**src/rtl/obi_bridge_pkg.sv**
```systemverilog
// Shared types for the mem-to-OBI bridge: FIFO entry layouts and defaults.
// Tags are carried at TAG_MAX width internally; the top truncates to TAG_WIDTH.
package obi_bridge_pkg;

  localparam int MAX_OUTSTANDING_DEF = 4;
  localparam int TAG_MAX = 32;

  typedef logic [TAG_MAX-1:0] tag_t;

  typedef struct packed {
    logic rw;
    tag_t tag;
  } tag_ent_t;

  typedef struct packed {
    tag_t        tag;
    logic [31:0] data;
  } rsp_ent_t;

endpackage

```
**src/rtl/obi_req_if.sv**
```systemverilog
// OBI request phase: master drives req/we/be/addr/wdata, slave returns gnt.
// Ports: req, we, be[3:0], addr[31:0], wdata[31:0] (master out); gnt (in).
interface obi_req_if;

  logic        req;
  logic        we;
  logic [3:0]  be;
  logic [31:0] addr;
  logic [31:0] wdata;
  logic        gnt;

  modport master (
    output req, we, be, addr, wdata,
    input  gnt
  );

  modport slave (
    input  req, we, be, addr, wdata,
    output gnt
  );

endinterface

```
**src/rtl/bridge_fifo.sv**
```systemverilog
// Show-ahead FIFO with flop storage; push while full is accepted with a pop.
// Ports: clk, reset, i_push, i_wdata, i_pop, o_rdata, o_full, o_empty.
module bridge_fifo #(
  parameter int WIDTH = 8,
  parameter int DEPTH = 4
) (
  input  logic             clk,
  input  logic             reset,
  input  logic             i_push,
  input  logic [WIDTH-1:0] i_wdata,
  input  logic             i_pop,
  output logic [WIDTH-1:0] o_rdata,
  output logic             o_full,
  output logic             o_empty
);

  localparam int AW = (DEPTH > 1) ? $clog2(DEPTH) : 1;

  logic [AW:0]      r_wr;
  logic [AW:0]      r_rd;
  logic [WIDTH-1:0] r_mem [DEPTH];
  logic             w_push;
  logic             w_pop;

  assign o_empty = (r_wr == r_rd);
  assign o_full  = (r_wr[AW] != r_rd[AW]) &&
                   (r_wr[AW-1:0] == r_rd[AW-1:0]);
  assign w_pop   = i_pop & ~o_empty;
  // when full, the slot being written is the one being popped
  assign w_push  = i_push & (~o_full | w_pop);
  assign o_rdata = r_mem[r_rd[AW-1:0]];

  always_ff @(posedge clk or posedge reset) begin
    if (reset) begin
      r_wr <= '0;
      r_rd <= '0;
    end else begin
      if (w_push) r_wr <= r_wr + 1'b1;
      if (w_pop)  r_rd <= r_rd + 1'b1;
    end
  end

  always_ff @(posedge clk) begin
    if (w_push) r_mem[r_wr[AW-1:0]] <= i_wdata;
  end

endmodule

```
**src/rtl/mem_obi_bridge.sv**
```systemverilog
// Bridges a valid/ready mem request/response port onto OBI, credit-limited.
// Ports: clk, reset, mem_req_*, mem_rsp_*, obi_req (master), obi_rvalid/rdata, protocol_err.
module mem_obi_bridge
  import obi_bridge_pkg::*;
#(
  parameter int TAG_WIDTH       = 8,
  parameter int MAX_OUTSTANDING = MAX_OUTSTANDING_DEF
) (
  input  logic                 clk,
  input  logic                 reset,
  input  logic                 mem_req_valid,
  output logic                 mem_req_ready,
  input  logic                 mem_req_rw,
  input  logic [3:0]           mem_req_byteen,
  input  logic [31:0]          mem_req_addr,
  input  logic [31:0]          mem_req_data,
  input  logic [TAG_WIDTH-1:0] mem_req_tag,
  output logic                 mem_rsp_valid,
  input  logic                 mem_rsp_ready,
  output logic [31:0]          mem_rsp_data,
  output logic [TAG_WIDTH-1:0] mem_rsp_tag,
  obi_req_if.master            obi_req,
  input  logic                 obi_rvalid,
  input  logic [31:0]          obi_rdata,
  output logic                 protocol_err
);

  localparam int CW = $clog2(MAX_OUTSTANDING) + 1;

  logic [CW-1:0] r_credit_cnt;
  logic          r_perr;

  logic     w_credit_ok;
  logic     w_xfer;
  logic     w_tag_empty;
  logic     w_tag_full;
  logic     w_rv_ok;
  logic     w_wr_rsp;
  logic     w_rd_rsp;
  logic     w_rsp_pop;
  logic     w_rsp_empty;
  logic     w_rsp_full;
  tag_ent_t w_tag_in;
  tag_ent_t w_tag_out;
  rsp_ent_t w_rsp_in;
  rsp_ent_t w_rsp_out;
  logic [CW-1:0] w_credit_nxt;

  assign w_credit_ok = (r_credit_cnt < CW'(MAX_OUTSTANDING));

  // reset gating keeps req low even though the cleared count reads as credit
  assign obi_req.req   = mem_req_valid & w_credit_ok & ~reset;
  assign obi_req.we    = mem_req_rw;
  assign obi_req.be    = mem_req_byteen;
  assign obi_req.addr  = mem_req_addr;
  assign obi_req.wdata = mem_req_data;

  assign mem_req_ready = obi_req.gnt & w_credit_ok & ~reset;
  assign w_xfer        = mem_req_valid & mem_req_ready;

  assign w_tag_in.rw  = mem_req_rw;
  assign w_tag_in.tag = tag_t'(mem_req_tag);

  // an rvalid against an empty tag FIFO has nothing to match and is dropped
  assign w_rv_ok  = obi_rvalid & ~w_tag_empty;
  assign w_wr_rsp = w_rv_ok & w_tag_out.rw;
  assign w_rd_rsp = w_rv_ok & ~w_tag_out.rw;

  assign w_rsp_in.tag  = w_tag_out.tag;
  assign w_rsp_in.data = obi_rdata;

  assign mem_rsp_valid = ~w_rsp_empty & ~reset;
  assign w_rsp_pop     = mem_rsp_valid & mem_rsp_ready;
  assign mem_rsp_data  = w_rsp_out.data;
  assign mem_rsp_tag   = TAG_WIDTH'(w_rsp_out.tag);
  assign protocol_err  = r_perr;

  generate
    if (TAG_WIDTH < TAG_MAX) begin : g_tag_pad
      logic w_tag_unused;
      assign w_tag_unused = ^w_rsp_out.tag[TAG_MAX-1:TAG_WIDTH];
    end
  endgenerate

  // a write response and a read pop can retire two credits in one cycle
  assign w_credit_nxt = r_credit_cnt
                      + CW'(w_xfer)
                      - CW'(w_wr_rsp)
                      - CW'(w_rsp_pop);

  bridge_fifo #(
    .WIDTH ($bits(tag_ent_t)),
    .DEPTH (MAX_OUTSTANDING)
  ) u_tag_fifo (
    .clk     (clk),
    .reset   (reset),
    .i_push  (w_xfer),
    .i_wdata (w_tag_in),
    .i_pop   (obi_rvalid),
    .o_rdata (w_tag_out),
    .o_full  (w_tag_full),
    .o_empty (w_tag_empty)
  );

  bridge_fifo #(
    .WIDTH ($bits(rsp_ent_t)),
    .DEPTH (MAX_OUTSTANDING)
  ) u_rsp_fifo (
    .clk     (clk),
    .reset   (reset),
    .i_push  (w_rd_rsp),
    .i_wdata (w_rsp_in),
    .i_pop   (w_rsp_pop),
    .o_rdata (w_rsp_out),
    .o_full  (w_rsp_full),
    .o_empty (w_rsp_empty)
  );

  logic w_full_unused;
  assign w_full_unused = w_tag_full ^ w_rsp_full;

  always_ff @(posedge clk or posedge reset) begin
    if (reset) begin
      r_credit_cnt <= '0;
      r_perr       <= 1'b0;
    end else begin
      r_credit_cnt <= w_credit_nxt;
      if (obi_rvalid & w_tag_empty) r_perr <= 1'b1;
    end
  end

endmodule
```
**src/flat_wrapper.sv**
```systemverilog
// flat-port wrapper written by rule: the top's interface ports become plain ports
module mem_obi_bridge_flat import obi_bridge_pkg::*;
#(
  parameter int TAG_WIDTH       = 8,
  parameter int MAX_OUTSTANDING = MAX_OUTSTANDING_DEF
)
  (clk, reset, mem_req_valid, mem_req_ready, mem_req_rw, mem_req_byteen, mem_req_addr, mem_req_data, mem_req_tag, mem_rsp_valid, mem_rsp_ready, mem_rsp_data, mem_rsp_tag, obi_rvalid, obi_rdata, protocol_err, obi_req_req, obi_req_we, obi_req_be, obi_req_addr, obi_req_wdata, obi_req_gnt);
  obi_req_if obi_req_i ();
  input  logic clk;
  input  logic reset;
  input  logic mem_req_valid;
  output logic mem_req_ready;
  input  logic mem_req_rw;
  input  logic [3:0] mem_req_byteen;
  input  logic [31:0] mem_req_addr;
  input  logic [31:0] mem_req_data;
  input  logic [TAG_WIDTH-1:0] mem_req_tag;
  output logic mem_rsp_valid;
  input  logic mem_rsp_ready;
  output logic [31:0] mem_rsp_data;
  output logic [TAG_WIDTH-1:0] mem_rsp_tag;
  input  logic obi_rvalid;
  input  logic [31:0] obi_rdata;
  output logic protocol_err;
  output wire logic [$bits(obi_req_i.req)-1:0] obi_req_req;
  output wire logic [$bits(obi_req_i.we)-1:0] obi_req_we;
  output wire logic [$bits(obi_req_i.be)-1:0] obi_req_be;
  output wire logic [$bits(obi_req_i.addr)-1:0] obi_req_addr;
  output wire logic [$bits(obi_req_i.wdata)-1:0] obi_req_wdata;
  input wire logic [$bits(obi_req_i.gnt)-1:0] obi_req_gnt;
  assign obi_req_req = obi_req_i.req;
  assign obi_req_we = obi_req_i.we;
  assign obi_req_be = obi_req_i.be;
  assign obi_req_addr = obi_req_i.addr;
  assign obi_req_wdata = obi_req_i.wdata;
  assign obi_req_i.gnt = obi_req_gnt;
  mem_obi_bridge #(.TAG_WIDTH(TAG_WIDTH), .MAX_OUTSTANDING(MAX_OUTSTANDING)) u_core (.clk(clk), .reset(reset), .mem_req_valid(mem_req_valid), .mem_req_ready(mem_req_ready), .mem_req_rw(mem_req_rw), .mem_req_byteen(mem_req_byteen), .mem_req_addr(mem_req_addr), .mem_req_data(mem_req_data), .mem_req_tag(mem_req_tag), .mem_rsp_valid(mem_rsp_valid), .mem_rsp_ready(mem_rsp_ready), .mem_rsp_data(mem_rsp_data), .mem_rsp_tag(mem_rsp_tag), .obi_req(obi_req_i), .obi_rvalid(obi_rvalid), .obi_rdata(obi_rdata), .protocol_err(protocol_err));
endmodule
```
**config.mk**
```make
export PLATFORM = asap7
export DESIGN_NAME = mem_obi_bridge_flat
export DESIGN_NICKNAME = d
export VERILOG_FILES = /design/src/rtl/obi_bridge_pkg.sv /design/src/rtl/obi_req_if.sv /design/src/rtl/bridge_fifo.sv /design/src/rtl/mem_obi_bridge.sv /design/src/flat_wrapper.sv
export SDC_FILE = /design/constraint.sdc
export NUM_CORES = 1
export LEC_CHECK = 0
export BUFFER_PORTS_ARGS = -buffer_cell BUFx3_ASAP7_75t_R
export CORE_MARGIN = 1
export CORE_UTILIZATION = 51
export CORNER = TC
export DETAILED_ROUTE_END_ITERATION = 7
export PLACE_DENSITY = 0.78
export SETUP_SLACK_MARGIN = 50.0
export SYNTH_ARGS = -nofsm -noshare
export SYNTH_HDL_FRONTEND = slang
export SYNTH_SLANG_ARGS = --single-unit
```
**constraint.sdc**
```tcl
# times in ps, capacitances in fF
create_clock -name clk -period 370 [get_ports clk]
set_clock_uncertainty 10 [all_clocks]
set_input_delay 92.5 -clock clk [delete_from_list [all_inputs] [get_ports clk]]
set_output_delay 92.5 -clock clk [all_outputs]
set_load 5 [all_outputs]
```
Word-level counts from Yosys, hierarchy flattened
Memory sizes are Yosys's and may differ from the RTL's.
Cells that the tools add are included.
Word-level totals
  word-level logic and storage cells: 50
  memories kept: 2
  output and inout bits: 113
  memory bits (writable): 292
  flip-flop bits (word level): 16
  input port bits: 115
Memories
  u_core.u_rsp_fifo.r_mem: depth 4, bits a word 64, read ports 1, clocked after memory_dff 0, wr ports 1, line bridge_fifo.sv:21  | logic [WIDTH-1:0] r_mem [DEPTH];
  u_core.u_tag_fifo.r_mem: depth 4, bits a word 9, read ports 1, clocked after memory_dff 0, wr ports 1, line bridge_fifo.sv:21
Operators by class
  equal/unequal tests: 6
  order comparisons: 1
  reductions and logical operators: 2
  bitwise logic cells: 22
  add/subtract/negate cells: 7
  multiplexer cells: 4
Operators with widths (number)
  AND 1 bit: 14
  adder 3 x 1 -> 3 bit (second input constant): 4
  equality test 3 bit: 2
  NOT 1 bit: 6
  subtractor 3 x 1 -> 3 bit: 2
  equality test 2 bit: 2
  two-way mux 1 bit: 4
  adder 3 x 1 -> 3 bit: 1
  less-than comparator 3 bit (second input constant): 1
  logical AND 1 bit: 2
  != test 1 bit: 2
  bitwise OR 1 bit: 2

Longest topological paths before layout
Gate-level depths: netlist (run 1).
  word-level depth: 9
  mapped depth: 10
  depth with buffers taken out: 9

Hierarchy
Synthesis (run 1) repeated with hierarchy kept, for this count alone.
Unflattened totals
  cells, all modules: 2225
  area, all modules: 280.563 um2
Modules (own cells, without submodules)
  bridge_fifo (u_core.u_rsp_fifo): area an instance 177.045 um2, times used 1, cells an instance 1387, sequential area each 76.924 um2
  bridge_fifo (u_core.u_tag_fifo): area an instance 94.070 um2, times used 1, cells an instance 736, sequential area each 40.766 um2
  mem_obi_bridge: area an instance 9.448 um2, times used 1, cells an instance 102, sequential area each 1.516 um2

Worst setup path after synthesis (run 1)
OpenSTA, ideal clock, no wires.
  path kind: register -> register
  from: reg u_core.u_rsp_fifo.r_rd[0]
  to: reg u_core.r_credit_cnt[2]
  period minus slack after synthesis: 371.9 ps
  slack: -1.9 ps
  stages on the path, launching flop included: 11
  setup time: 8.6 ps
  required time: 351.4 ps
  data arrival time: 353.3 ps
  path buffers: 1
  cells stage by stage: DFFASRHQNx1 BUFx3 XNOR2x2 AND3x1 OR3x1 INVx1 FAx1 INVx1 OR4x1 OAI21x1 XNOR2x2
Between the ends
  word-level cells in the longest chain between the ends: 5
RTL lines
  from (decl): line bridge_fifo.sv:20  | logic [AW:0] r_rd;
  from (signal assigned): line bridge_fifo.sv:39  | if (w_pop) r_rd <= r_rd + 1'b1;
  equality test 3 bit: line bridge_fifo.sv:25  | assign o_empty = (r_wr == r_rd);
  NOT 1 bit: line mem_obi_bridge.sv:72  | assign mem_rsp_valid = ~w_rsp_empty & ~reset;
  AND 1 bit: line mem_obi_bridge.sv:72
  AND 1 bit: line mem_obi_bridge.sv:73  | assign w_rsp_pop = mem_rsp_valid & mem_rsp_ready;
  subtractor 3 x 1 -> 3 bit: line mem_obi_bridge.sv:89  | - CW'(w_rsp_pop);
  via u_core.w_credit_nxt[2]: line mem_obi_bridge.sv:47  | logic [CW-1:0] w_credit_nxt;
  to (signal assigned): line mem_obi_bridge.sv:127  | r_credit_cnt <= w_credit_nxt;
  to (decl): line mem_obi_bridge.sv:30  | logic [CW-1:0] r_credit_cnt;
The timed path passes the listed nets, and every way through them passes these cells.
A chain may end at the register's enable or synchronous reset.

Worst setup path in the final report (run 1)
  from: reg u_core.u_rsp_fifo.r_rd[1]
  to: out mem_rsp_data[15]
Between the ends
  word-level cells in the longest chain between the ends: 1
RTL lines
  memory read (4 x 64 bit)
  to (decl): line flat_wrapper.sv:20  | output logic [31:0] mem_rsp_data;
No other way between the ends.

==> impl_results.md, run 1 <==
- Outcome: finished with violations
- Violated checks: negative setup slack
- Clk buf depth: 3
- Slew margin rel.: 0.615
- Pre-CTS setup slack: 6.66 ps
- Post-synthesis sequential area ratio: 0.414
- Vias post-DR: 11.4k
- DIE AREA: 372 um^2
- Number of global-route vias before repair: 10.1k
- Drt first-iter violations: 299
- Post-route ant nets: 0
- Clock period minus worst slack: 432 ps
- Rows: 63
- Max cap viols: 0
- Clock transition time at the flip-flop clock pins of the worst setup and hold paths: 17 ps
- Num CTS Buffers: 26
- DRT M2 WL: 1230 um
- Largest area contributor in the netlist: DFFHQNx1
- Post-Syn Area: 153 um^2
- Critical Path Start Type: flip-flop
- GRT Util Overall: 0.108
- Setup Crit Path Kind: flip-flop to primary output
- Boundary Pins: 228
- Max Fanout on Critical Path: 21
- Root Driver: BUFx4
- Placed cells: 1,385
- Synth top area share: 0.375
- Setup violators final: 41
- Final GP Congestion: 0.535
- Synthesis warning total: 1
- FF-to-FF End: u_core.r_credit_cnt[2]
- Ant diodes: 0
- Reg2reg setup slack: 1 ps
- HP Start: mem_req_tag[1]
- Share of post-route cells with drive strength above 1: 0.399
- Hold crit path type: input port to flip-flop
- PortBufs: 91
- Syn-to-layout area delta: 19.3%
- Min-Delay Path Depth: 2
- WL M3: 1660 um
- Total gr overflow: 0
- Cell count of the worst reg-to-reg path: 10
- Area contributors post-synth: DFFHQNx1 (37%), OA21x2 (12%), OR3x1 (7.6%), AO21x1 (6.9%), BUFx2 (5.9%)
- Hold path endpoint: u_core.u_tag_fifo.r_mem[0][1]
- Peak Freq: 2310 MHz
- Pre-Repair DR Iteration Count: 4
- Drt drc: 0
- Final instance area: 182 um^2
- Syn_area_per_cell: 0.121 um^2
- Clk Latency, worst-skew pair: 99 ps
- Power Dens Cells: 27,800 mW/mm^2
- Asr flop ratio synth: 0.0755
- Reg-to-reg startpoint: u_core.u_rsp_fifo.r_rd[1]
- Largest net degree at the start of global routing: 48
- Die height: 19.3 um
- Chip width: 19.3 um
- Nets: 1,487
- Avg Vias per Cell: 7.48
- First-pass GRT wire length: 5170 um
- Hold Buf Count CTS: 0
- Crit end category: primary output
- CP Data Arrival Time: 330 ps
- Initial Utilization: 0.521
- Synth cell types: 31
- Filler cells: 1,338
- Syn Inst Count: 1,256
- Final std cells w/o fill: 1,517
- Req. time, crit path: 268 ps
- Drt wl/cell: 2.30 um
- Register bit count reported by yosys: 212
- CTS H-tree depth: 1
- Core Box Area: 293 um^2
- RSZ-0062 raised after global routing: yes
- Slew at the pin closest to its max-slew limit: 123 ps
- Detailed placer's ending HPWL: 1810 um
- CTS sink cnt: 212
- VDD IR-drop max: 10.3 mV
- Overall Power: 5.07 mW
- Final worst setup slack: -62.3 ps
- Hold slack: 7.23 ps
- Area after DPL: 158 um^2
- Total wire length: 3480 um
- Routed length on M4: 458 um
- Leakage power: 181 nW
- Fin. max-slew vios: 0
- TritonCTS clock tree: built
- Hold Fails Final Rpt: 0
- Period utilisation layout: 1.17
- Most used flip-flop cell after synthesis: DFFHQNx1
layer usage:
metal  vias up  GRT usage  share of wire
M7           -          0              0
M6           0    0.00255        0.00057
M5          24     0.0279          0.038
M4         197     0.0215           0.13
M3         868      0.218           0.48
M2        5987      0.259           0.35
M1        4274          -              -
cells in the final DEF, fill, tap and decap left out, types with 34 or more instances in the layout:
cell / count
BUFx6f: 53
INVx1: 174
NAND2x1: 57
OA211x2: 50
BUFx12f: 35
NOR2x1: 62
OA21x2: 177
BUFx3: 131
AOI21x1: 34
DFFHQNx1: 196
AO21x1: 120
OR3x1: 132
where the power goes:
part	total (mW)	internal (mW)	switching (mW)	leakage [nW]
Sequential	1.51	1.32	0.188	47.5
Combinational	2.97	1.53	1.43	124
Clock	0.587	0.334	0.253	9.00
Total	5.07	3.19	1.87	181
flip-flops by register name, summed over array words and instances, names as in the netlist:
signal and flops:
u_core.protocol_err 1, u_core.r_credit_cnt 3, u_core.u_rsp_fifo.r_mem 160, u_core.u_rsp_fifo.r_rd 3
u_core.u_rsp_fifo.r_wr 3, u_core.u_tag_fifo.r_mem 36, u_core.u_tag_fifo.r_rd 3, u_core.u_tag_fifo.r_wr 3
worst max path at each step:
stage	endpoint	start	cells after the start	slack (ps)
floorplan	u_core.r_credit_cnt[2]	u_core.u_rsp_fifo.r_rd[0]	10	-2
global placement	u_core.r_credit_cnt[2]	u_core.u_tag_fifo.r_rd[0]	9	11
detailed placement	u_core.u_rsp_fifo.r_mem[1][37]	u_core.u_tag_fifo.r_rd[0]	7	7
CTS	mem_rsp_data[15]	u_core.u_rsp_fifo.r_rd[1]	6	-58
global route	mem_rsp_data[20]	u_core.u_rsp_fifo.r_rd[1]	6	-70
finish	mem_rsp_data[15]	u_core.u_rsp_fifo.r_rd[1]	6	-62
kinds of logic after synthesis:
family,synth area share
AOI/OAI and AO/OA,0.254
buffers and inverters,0.133
and+or+nand+nor,0.178
DFF,0.414
xor gates and xnor gates,0.0201
adders and majority gates,0.00134
other,0.000287
Yosys cell counts, drive strengths merged (2+ instances only):
| cell type | n |
|---|---|
| AO21 | 121 |
| XNOR2 | 16 |
| OA21 | 177 |
| OA211 | 50 |
| OR3 | 132 |
| XOR2 | 3 |
| INV | 177 |
| NOR2 | 66 |
| AND2 | 15 |
| AOI21 | 34 |
| OR4 | 7 |
| OR5 | 4 |
| DFFASRHQN | 16 |
| AND4 | 2 |
| DFFHQN | 196 |
| BUF | 159 |
| OAI21 | 2 |
| NAND2 | 60 |
| AND3 | 15 |
per-stage QoR:
stage / util / TNS, ps
2_1_floorplan: - / -1.91
3_3_place_gp: 0.538 / 0
3_5_place_dp: 0.538 / 0
4_1_cts: 0.609 / -2216
5_1_grt: 0.621 / -2705
6_report: 0.621 / -2316
layout make-up:
type	count	area, um^2	area share
Sequential cell	212	63.2	0.347
Inverter	177	7.80	0.0429
Clock buffer	46	6.71	0.0369
Multi-Input combinational cell	707	69.3	0.381
Tap cell	126	3.67	0.0202
Tie cell	16	0.700	0.00385
Timing Repair Buffer	231	30.4	0.167
Clock inverter	2	0.190	0.00104
worst max-delay path, stage by stage, from the launching register on:
cell and delay, ps:
DFFASRHQNx1 64, BUFx6f 32, BUFx16f 30, NAND2x1 12
OA211x2 35, AO21x1 26, BUFx3 26
repair_timing:
action / 4_1_cts / 5_1_grt
pin swaps: 121 / 44
gates cloned: 30 / 8
setup buffers: 36 / 10
resized for setup: 149 / 35
endpoints found under the setup margin: 208 / 227
(Power assumes the default switching activity.)
==> inputs of run 2 (changes only) <==
Settings changed: CORE_UTILIZATION 51 to 60, PLACE_DENSITY 0.78 to 0.86, SKIP_CTS_REPAIR_TIMING set to 1.
Clock period 370 ps to 560 ps, I/O delays scaled along.
==> impl_results.md, run 2 (synthesis results as in run 1) <==
- Outcome: finished clean (was finished with violations)
- CTS sink cnt: 212 (unchanged)
- Ant diodes: 0 (unchanged)
- Syn-to-layout area delta: 4.15% (was 19.3%)
- TritonCTS clock tree: built (unchanged)
- CP Data Arrival Time: 370 ps (was 330 ps)
- GRT Util Overall: 0.100 (was 0.108)
- Pre-Repair DR Iteration Count: 4 (unchanged)
- Commonest non-fill, non-tap cell in the layout: DFFHQNx1 (unchanged)
- CTS H-tree depth: 1 (unchanged)
- Post-route ant nets: 0 (unchanged)
- Area after DPL: 153 um^2 (was 158 um^2)
- Avg Vias per Cell: 7.49 (was 7.48)
- Clock transition time at the flip-flop clock pins of the worst setup and hold paths: 15 ps (was 17 ps)
- Reg-to-reg startpoint: u_core.u_tag_fifo.r_rd[1] (was u_core.u_rsp_fifo.r_rd[1])
- Detailed placer's ending HPWL: 1640 um (was 1810 um)
- Commonest non-fill, non-tap cells in the layout: DFFHQNx1 (196), OA21x2 (177), INVx1 (176) (was DFFHQNx1 (196), OA21x2 (177), INVx1 (174))
- Chip width: 17.9 um (was 19.3 um)
- Hold slack: 52.0 ps (was 7.23 ps)
- Final core area utilization: 0.639 (was 0.621)
- Setup violators final: 0 (was 41)
- Initial Utilization: 0.613 (was 0.521)
- Drt wl/cell: 2.01 um (was 2.30 um)
- RSZ-0062 raised after global routing: no (was yes)
- Clk buf depth: 3 (unchanged)
- Power Dens Cells: 18,200 mW/mm^2 (was 27,800 mW/mm^2)
- Peak Freq: 1920 MHz
- Reg2reg setup slack: 120 ps (was 1 ps)
- Clk Latency, worst-skew pair: 95 ps (was 99 ps)
- Placed cells: 1,331 (was 1,385)
- Boundary Pins: 228 (unchanged)
- Pre-CTS setup slack: 100 ps (was 6.66 ps)
- Drt first-iter violations: 250 (was 299)
- Share of post-route cells with drive strength above 1: 0.330 (was 0.399)
- Final GP Congestion: 0.536 (was 0.535)
- Final worst setup slack: 40.2 ps (was -62.3 ps)
- Final instance area: 159 um^2 (was 182 um^2)
- Setup Crit Path Kind: flip-flop to primary output (unchanged)
- Slew at the pin closest to its max-slew limit: 221 ps (was 123 ps)
- VDD IR-drop max: 7.00 mV (was 10.3 mV)
- DIE AREA: 322 um^2 (was 372 um^2)
- Overall Power: 2.89 mW (was 5.07 mW)
- Period utilisation layout: 0.928
- Vias post-DR: 10.3k (was 11.4k)
- Cell count of the worst reg-to-reg path: 10 (unchanged)
- Die height: 17.9 um (was 19.3 um)
- Max Fanout on Critical Path: 72 (was 21)
- Fin. max-slew vios: 0 (unchanged)
- Leakage power: 131 nW (was 181 nW)
- FF-to-FF End: u_core.r_credit_cnt[2] (unchanged)
- First-pass GRT wire length: 4370 um (was 5170 um)
- PortBufs: 91 (unchanged)
- Root Driver: BUFx4 (unchanged)
- Req. time, crit path: 410 ps (was 268 ps)
- Max cap viols: 0 (unchanged)
- Drt drc: 0 (unchanged)
- Number of global-route vias before repair: 9,252 (was 10.1k)
- Hold crit path type: input port to async pin (was input port to flip-flop)
- Clock period minus worst slack: 520 ps
- Slew margin rel.: 0.310 (was 0.615)
- Largest net degree at the start of global routing: 117 (was 48)
- Setup tns final: 0 ps (was -2316 ps)
- Nets: 1,358 (was 1,487)
- Core Box Area: 249 um^2 (was 293 um^2)
- Num CTS Buffers: 25 (was 26)
- Total wire length: 2750 um (was 3480 um)
- Crit end category: primary output (unchanged)
- Total gr overflow: 0 (unchanged)
- Hold Fails Final Rpt: 0 (unchanged)
- Critical Path Start Type: flip-flop (unchanged)
- Largest register FFs: 160 (unchanged)
- Rows: 58 (was 63)
- Final std cells w/o fill: 1,371 (was 1,517)
run 2: cell count changes in the layout (fill, tap and decap cells not counted), sizes merged:
cell / delta
BUF: -136
run 2: critical path: stages, from the launching register on:
cell and delay, ps:
DFFASRHQNx1 78, BUFx10 43, NAND2x1 35, OA211x2 32
AO21x1 20, BUFx3 25
run 2: report_power, final:
part           switching (mW)  leakage [nW]  internal [mW]
clock network           0.151          6.80          0.170
registers               0.130          47.5          0.874
logic                   0.828          76.3          0.734
total                    1.11           131           1.78
run 2: area by class of cell:
cell class,instances,area (um^2)
clock buffers,38,5.23
clock inverters,2,0.117
fillers,1280,89.8
inverters,177,7.77
multi-input cells,707,69.0
flip-flops and latches,212,63.2
well taps,116,3.38
tie cells,16,0.700
repair buffers,103,9.39
run 2: routing by layer:
layer	track usage	wire, um
M7	0	0
M6	0.00310	5
M5	0.0231	102
M4	0.0220	306
M3	0.204	1320
M2	0.239	1020
run 2: worst max path at each step:
stage / startpoint / endpoint
after floorplan: reset / u_core.r_credit_cnt[2]
after global placement: reset / u_core.r_credit_cnt[2]
after detailed placement: reset / u_core.r_credit_cnt[2]
after CTS: u_core.u_rsp_fifo.r_rd[0] / mem_rsp_data[19]
after global routing: u_core.u_rsp_fifo.r_rd[0] / mem_rsp_data[19]
final: u_core.u_rsp_fifo.r_rd[1] / mem_rsp_tag[0]
==> inputs of run 3 (changes only) <==
==> constraint.sdc (replaced) <==
# times in ps, capacitances in fF
create_clock -name clk -period 560 [get_ports clk]
set_clock_uncertainty 10 [all_clocks]
set_input_delay 28 -clock clk [delete_from_list [all_inputs] [get_ports clk]]
set_output_delay 28 -clock clk [all_outputs]
set_load 5 [all_outputs]
==> impl_results.md, run 3 (synthesis results as in run 1) <==
- HP Start: obi_rdata[17]
- Max cap viols: 0 (unchanged)
- Fin. max-slew vios: 60 (was 0)
- Commonest non-fill, non-tap cell in the layout: DFFHQNx1 (unchanged)
- RSZ-0062 raised after global routing: no (unchanged)
- Filler cells: 1,189 (was 1,280)
- Drt wl/cell: 1.93 um (was 2.01 um)
- Power Dens Cells: 17,300 mW/mm^2 (was 18,200 mW/mm^2)
- Hold crit path type: input port to flip-flop (was input port to async pin)
- CTS H-tree depth: 1 (unchanged)
- Share of post-route cells with drive strength above 1: 0.410 (was 0.330)
- Largest register FFs: 160 (unchanged)
- TritonCTS clock tree: built (unchanged)
- First-pass GRT wire length: 4400 um (was 4370 um)
- Setup Crit Path Kind: flip-flop to flip-flop (was flip-flop to primary output)
- Routed length on M4: 336 um (was 306 um)
- Syn-to-layout area delta: 12.4% (was 4.15%)
- Rows: 58 (unchanged)
- Final core area utilization: 0.690 (was 0.639)
- Nets: 1,521 (was 1,358)
- Ant diodes: 0 (unchanged)
- Violated checks: max-slew violations
- Total gr overflow: 0 (unchanged)
- Period utilisation layout: 0.921 (was 0.928)
- Slew at the pin closest to its max-slew limit: 342 ps (was 221 ps)
- Drt drc: 0 (unchanged)
- Initial Utilization: 0.613 (unchanged)
- CTS sink cnt: 212 (unchanged)
- GRT Util Overall: 0.101 (was 0.100)
- Avg Vias per Cell: 7.25 (was 7.49)
- Clock period minus worst slack: 516 ps (was 520 ps)
- DRT M2 WL: 1040 um (was 1020 um)
- Crit. Startpoint: u_core.u_tag_fifo.r_rd[0] (was u_core.u_rsp_fifo.r_rd[1])
- Final instance area: 171 um^2 (was 159 um^2)
- DIE AREA: 322 um^2 (unchanged)
- Final GP Congestion: 0.540 (was 0.536)
- Register Area: 63.2 um^2 (unchanged)
- Largest net degree at the start of global routing: 163 (was 117)
- Setup tns final: 0 ps (unchanged)
- Critical Path Start Type: flip-flop (unchanged)
- WL M3: 1500 um (was 1320 um)
- Outcome: finished with violations (was finished clean)
- Overall Power: 2.97 mW (was 2.89 mW)
- Crit-path cells: BUFx3 -> XNOR2x2 -> AND3x1 -> AO21x2 -> BUFx6f -> OR3x1 -> BUFx2 -> OA21x2 (was BUFx10 -> NAND2x1 -> OA211x2 -> AO21x1 -> BUFx3)
- Clk Latency, worst-skew pair: 96 ps (was 95 ps)
- Slew margin rel.: -0.0676 (was 0.310)
- Pre-Repair DR Iteration Count: 6 (was 4)
- Root Driver: BUFx4 (unchanged)
- Setup violators final: 0 (unchanged)
- VDD IR-drop max: 8.10 mV (was 7.00 mV)
- Boundary Pins: 228 (unchanged)
- Max Fanout on Critical Path: 144 (was 72)
- Clock transition time at the flip-flop clock pins of the worst setup and hold paths: 17 ps (was 15 ps)
- Commonest non-fill, non-tap cells in the layout: DFFHQNx1 (196), OA21x2 (177), INVx1 (175) (was DFFHQNx1 (196), OA21x2 (177), INVx1 (176))
- Core Box Area: 249 um^2 (unchanged)
- Reg-to-reg startpoint: u_core.u_tag_fifo.r_rd[0] (was u_core.u_tag_fifo.r_rd[1])
- PortBufs: 91 (unchanged)
- Num CTS Buffers: 25 (unchanged)
- Die height: 17.9 um (unchanged)
- Peak Freq: 1940 MHz (was 1920 MHz)
- Detailed placer's ending HPWL: 1630 um (was 1640 um)
- CP Data Arrival Time: 594 ps (was 370 ps)
- Area after DPL: 153 um^2 (about the same)
- Req. time, crit path: 638 ps (was 410 ps)
- Chip width: 17.9 um (unchanged)
- Clk buf depth: 3 (unchanged)
- CP max stage delay: 70 ps (was 78 ps)
- Crit end category: flip-flop (was primary output)
- Vias post-DR: 11.2k (was 10.3k)
- Area of the multi-input gates: 69.0 um^2 (unchanged)
- Number of global-route vias before repair: 9,361 (was 9,252)
- Hold Fails Final Rpt: 0 (unchanged)
- Total wire length: 2970 um (was 2750 um)
- Post-route ant nets: 0 (unchanged)
- Drt first-iter violations: 275 (was 250)
- Slowest cell on the critical path: OR3x1 (was DFFASRHQNx1)
- Leakage power: 144 nW (was 131 nW)
-- run 3: cell count changes in the layout (fill, tap and decap cells not counted) --
cell,delta
BUFx4f,+3
BUFx10,+3
BUFx12f,-1
BUFx2,+162
INVx1,-1
INVx3,+2
-- run 3: area by class of cell --
cell class / instances / area share
Clock inverter: 3 / 0.00128
Clock buffer: 42 / 0.0355
Timing Repair Buffer: 266 / 0.123
Inverter: 177 / 0.0453
Sequential cell: 212 / 0.369
Multi-Input combinational cell: 707 / 0.403
Tap cell: 116 / 0.0197
Tie cell: 16 / 0.00408
-- run 3: critical path, delay by kind of cell (launching register included) --
kind,cells,cell delay [ps]
AO/OA/AOI/OAI,2,82
XOR/XNOR,1,44
buffers and inverters,3,115
AND/OR/NAND/NOR,2,97
flip-flops,1,55
-- run 3: metrics by stage --
step	setup WS (ps)	hold WS, ps	instances
final	44.0	2.25	1539
after floorplan	188	16.8	1271
after global routing	59.7	-0.577	1539
after CTS	46.9	-61.3	1374
after global placement	142	41.1	1329
after detailed placement	138	41.7	1329
-- run 3: metal layers --
metal / GRT usage / share of wire
M2: 0.239 / 0.35
M6: 0.00310 / 0.0017
M4: 0.0232 / 0.11
M3: 0.205 / 0.50
M5: 0.0227 / 0.034
M7: 0 / 0
-- run 3: power by group --
part           internal (mW)  leakage (nW)  switching [mW]
combinational          0.756          88.8           0.847
sequential             0.874          47.5           0.127
clock                  0.201          8.19           0.160
-- run 3: worst paths after layout --
check	endpoint	slack [ps]	cells after the start
min in group asynchronous	u_core.u_tag_fifo.r_wr[1]	16	6
worst min-delay path	u_core.u_rsp_fifo.r_mem[3][17]	2	5
max in group asynchronous	u_core.u_rsp_fifo.r_wr[1]	491	6
worst max register to register	u_core.u_rsp_fifo.r_mem[2][15]	44	8
worst min register to register	u_core.u_tag_fifo.r_mem[2][5]	55	2
worst max-delay path	u_core.u_rsp_fifo.r_mem[2][15]	44	8
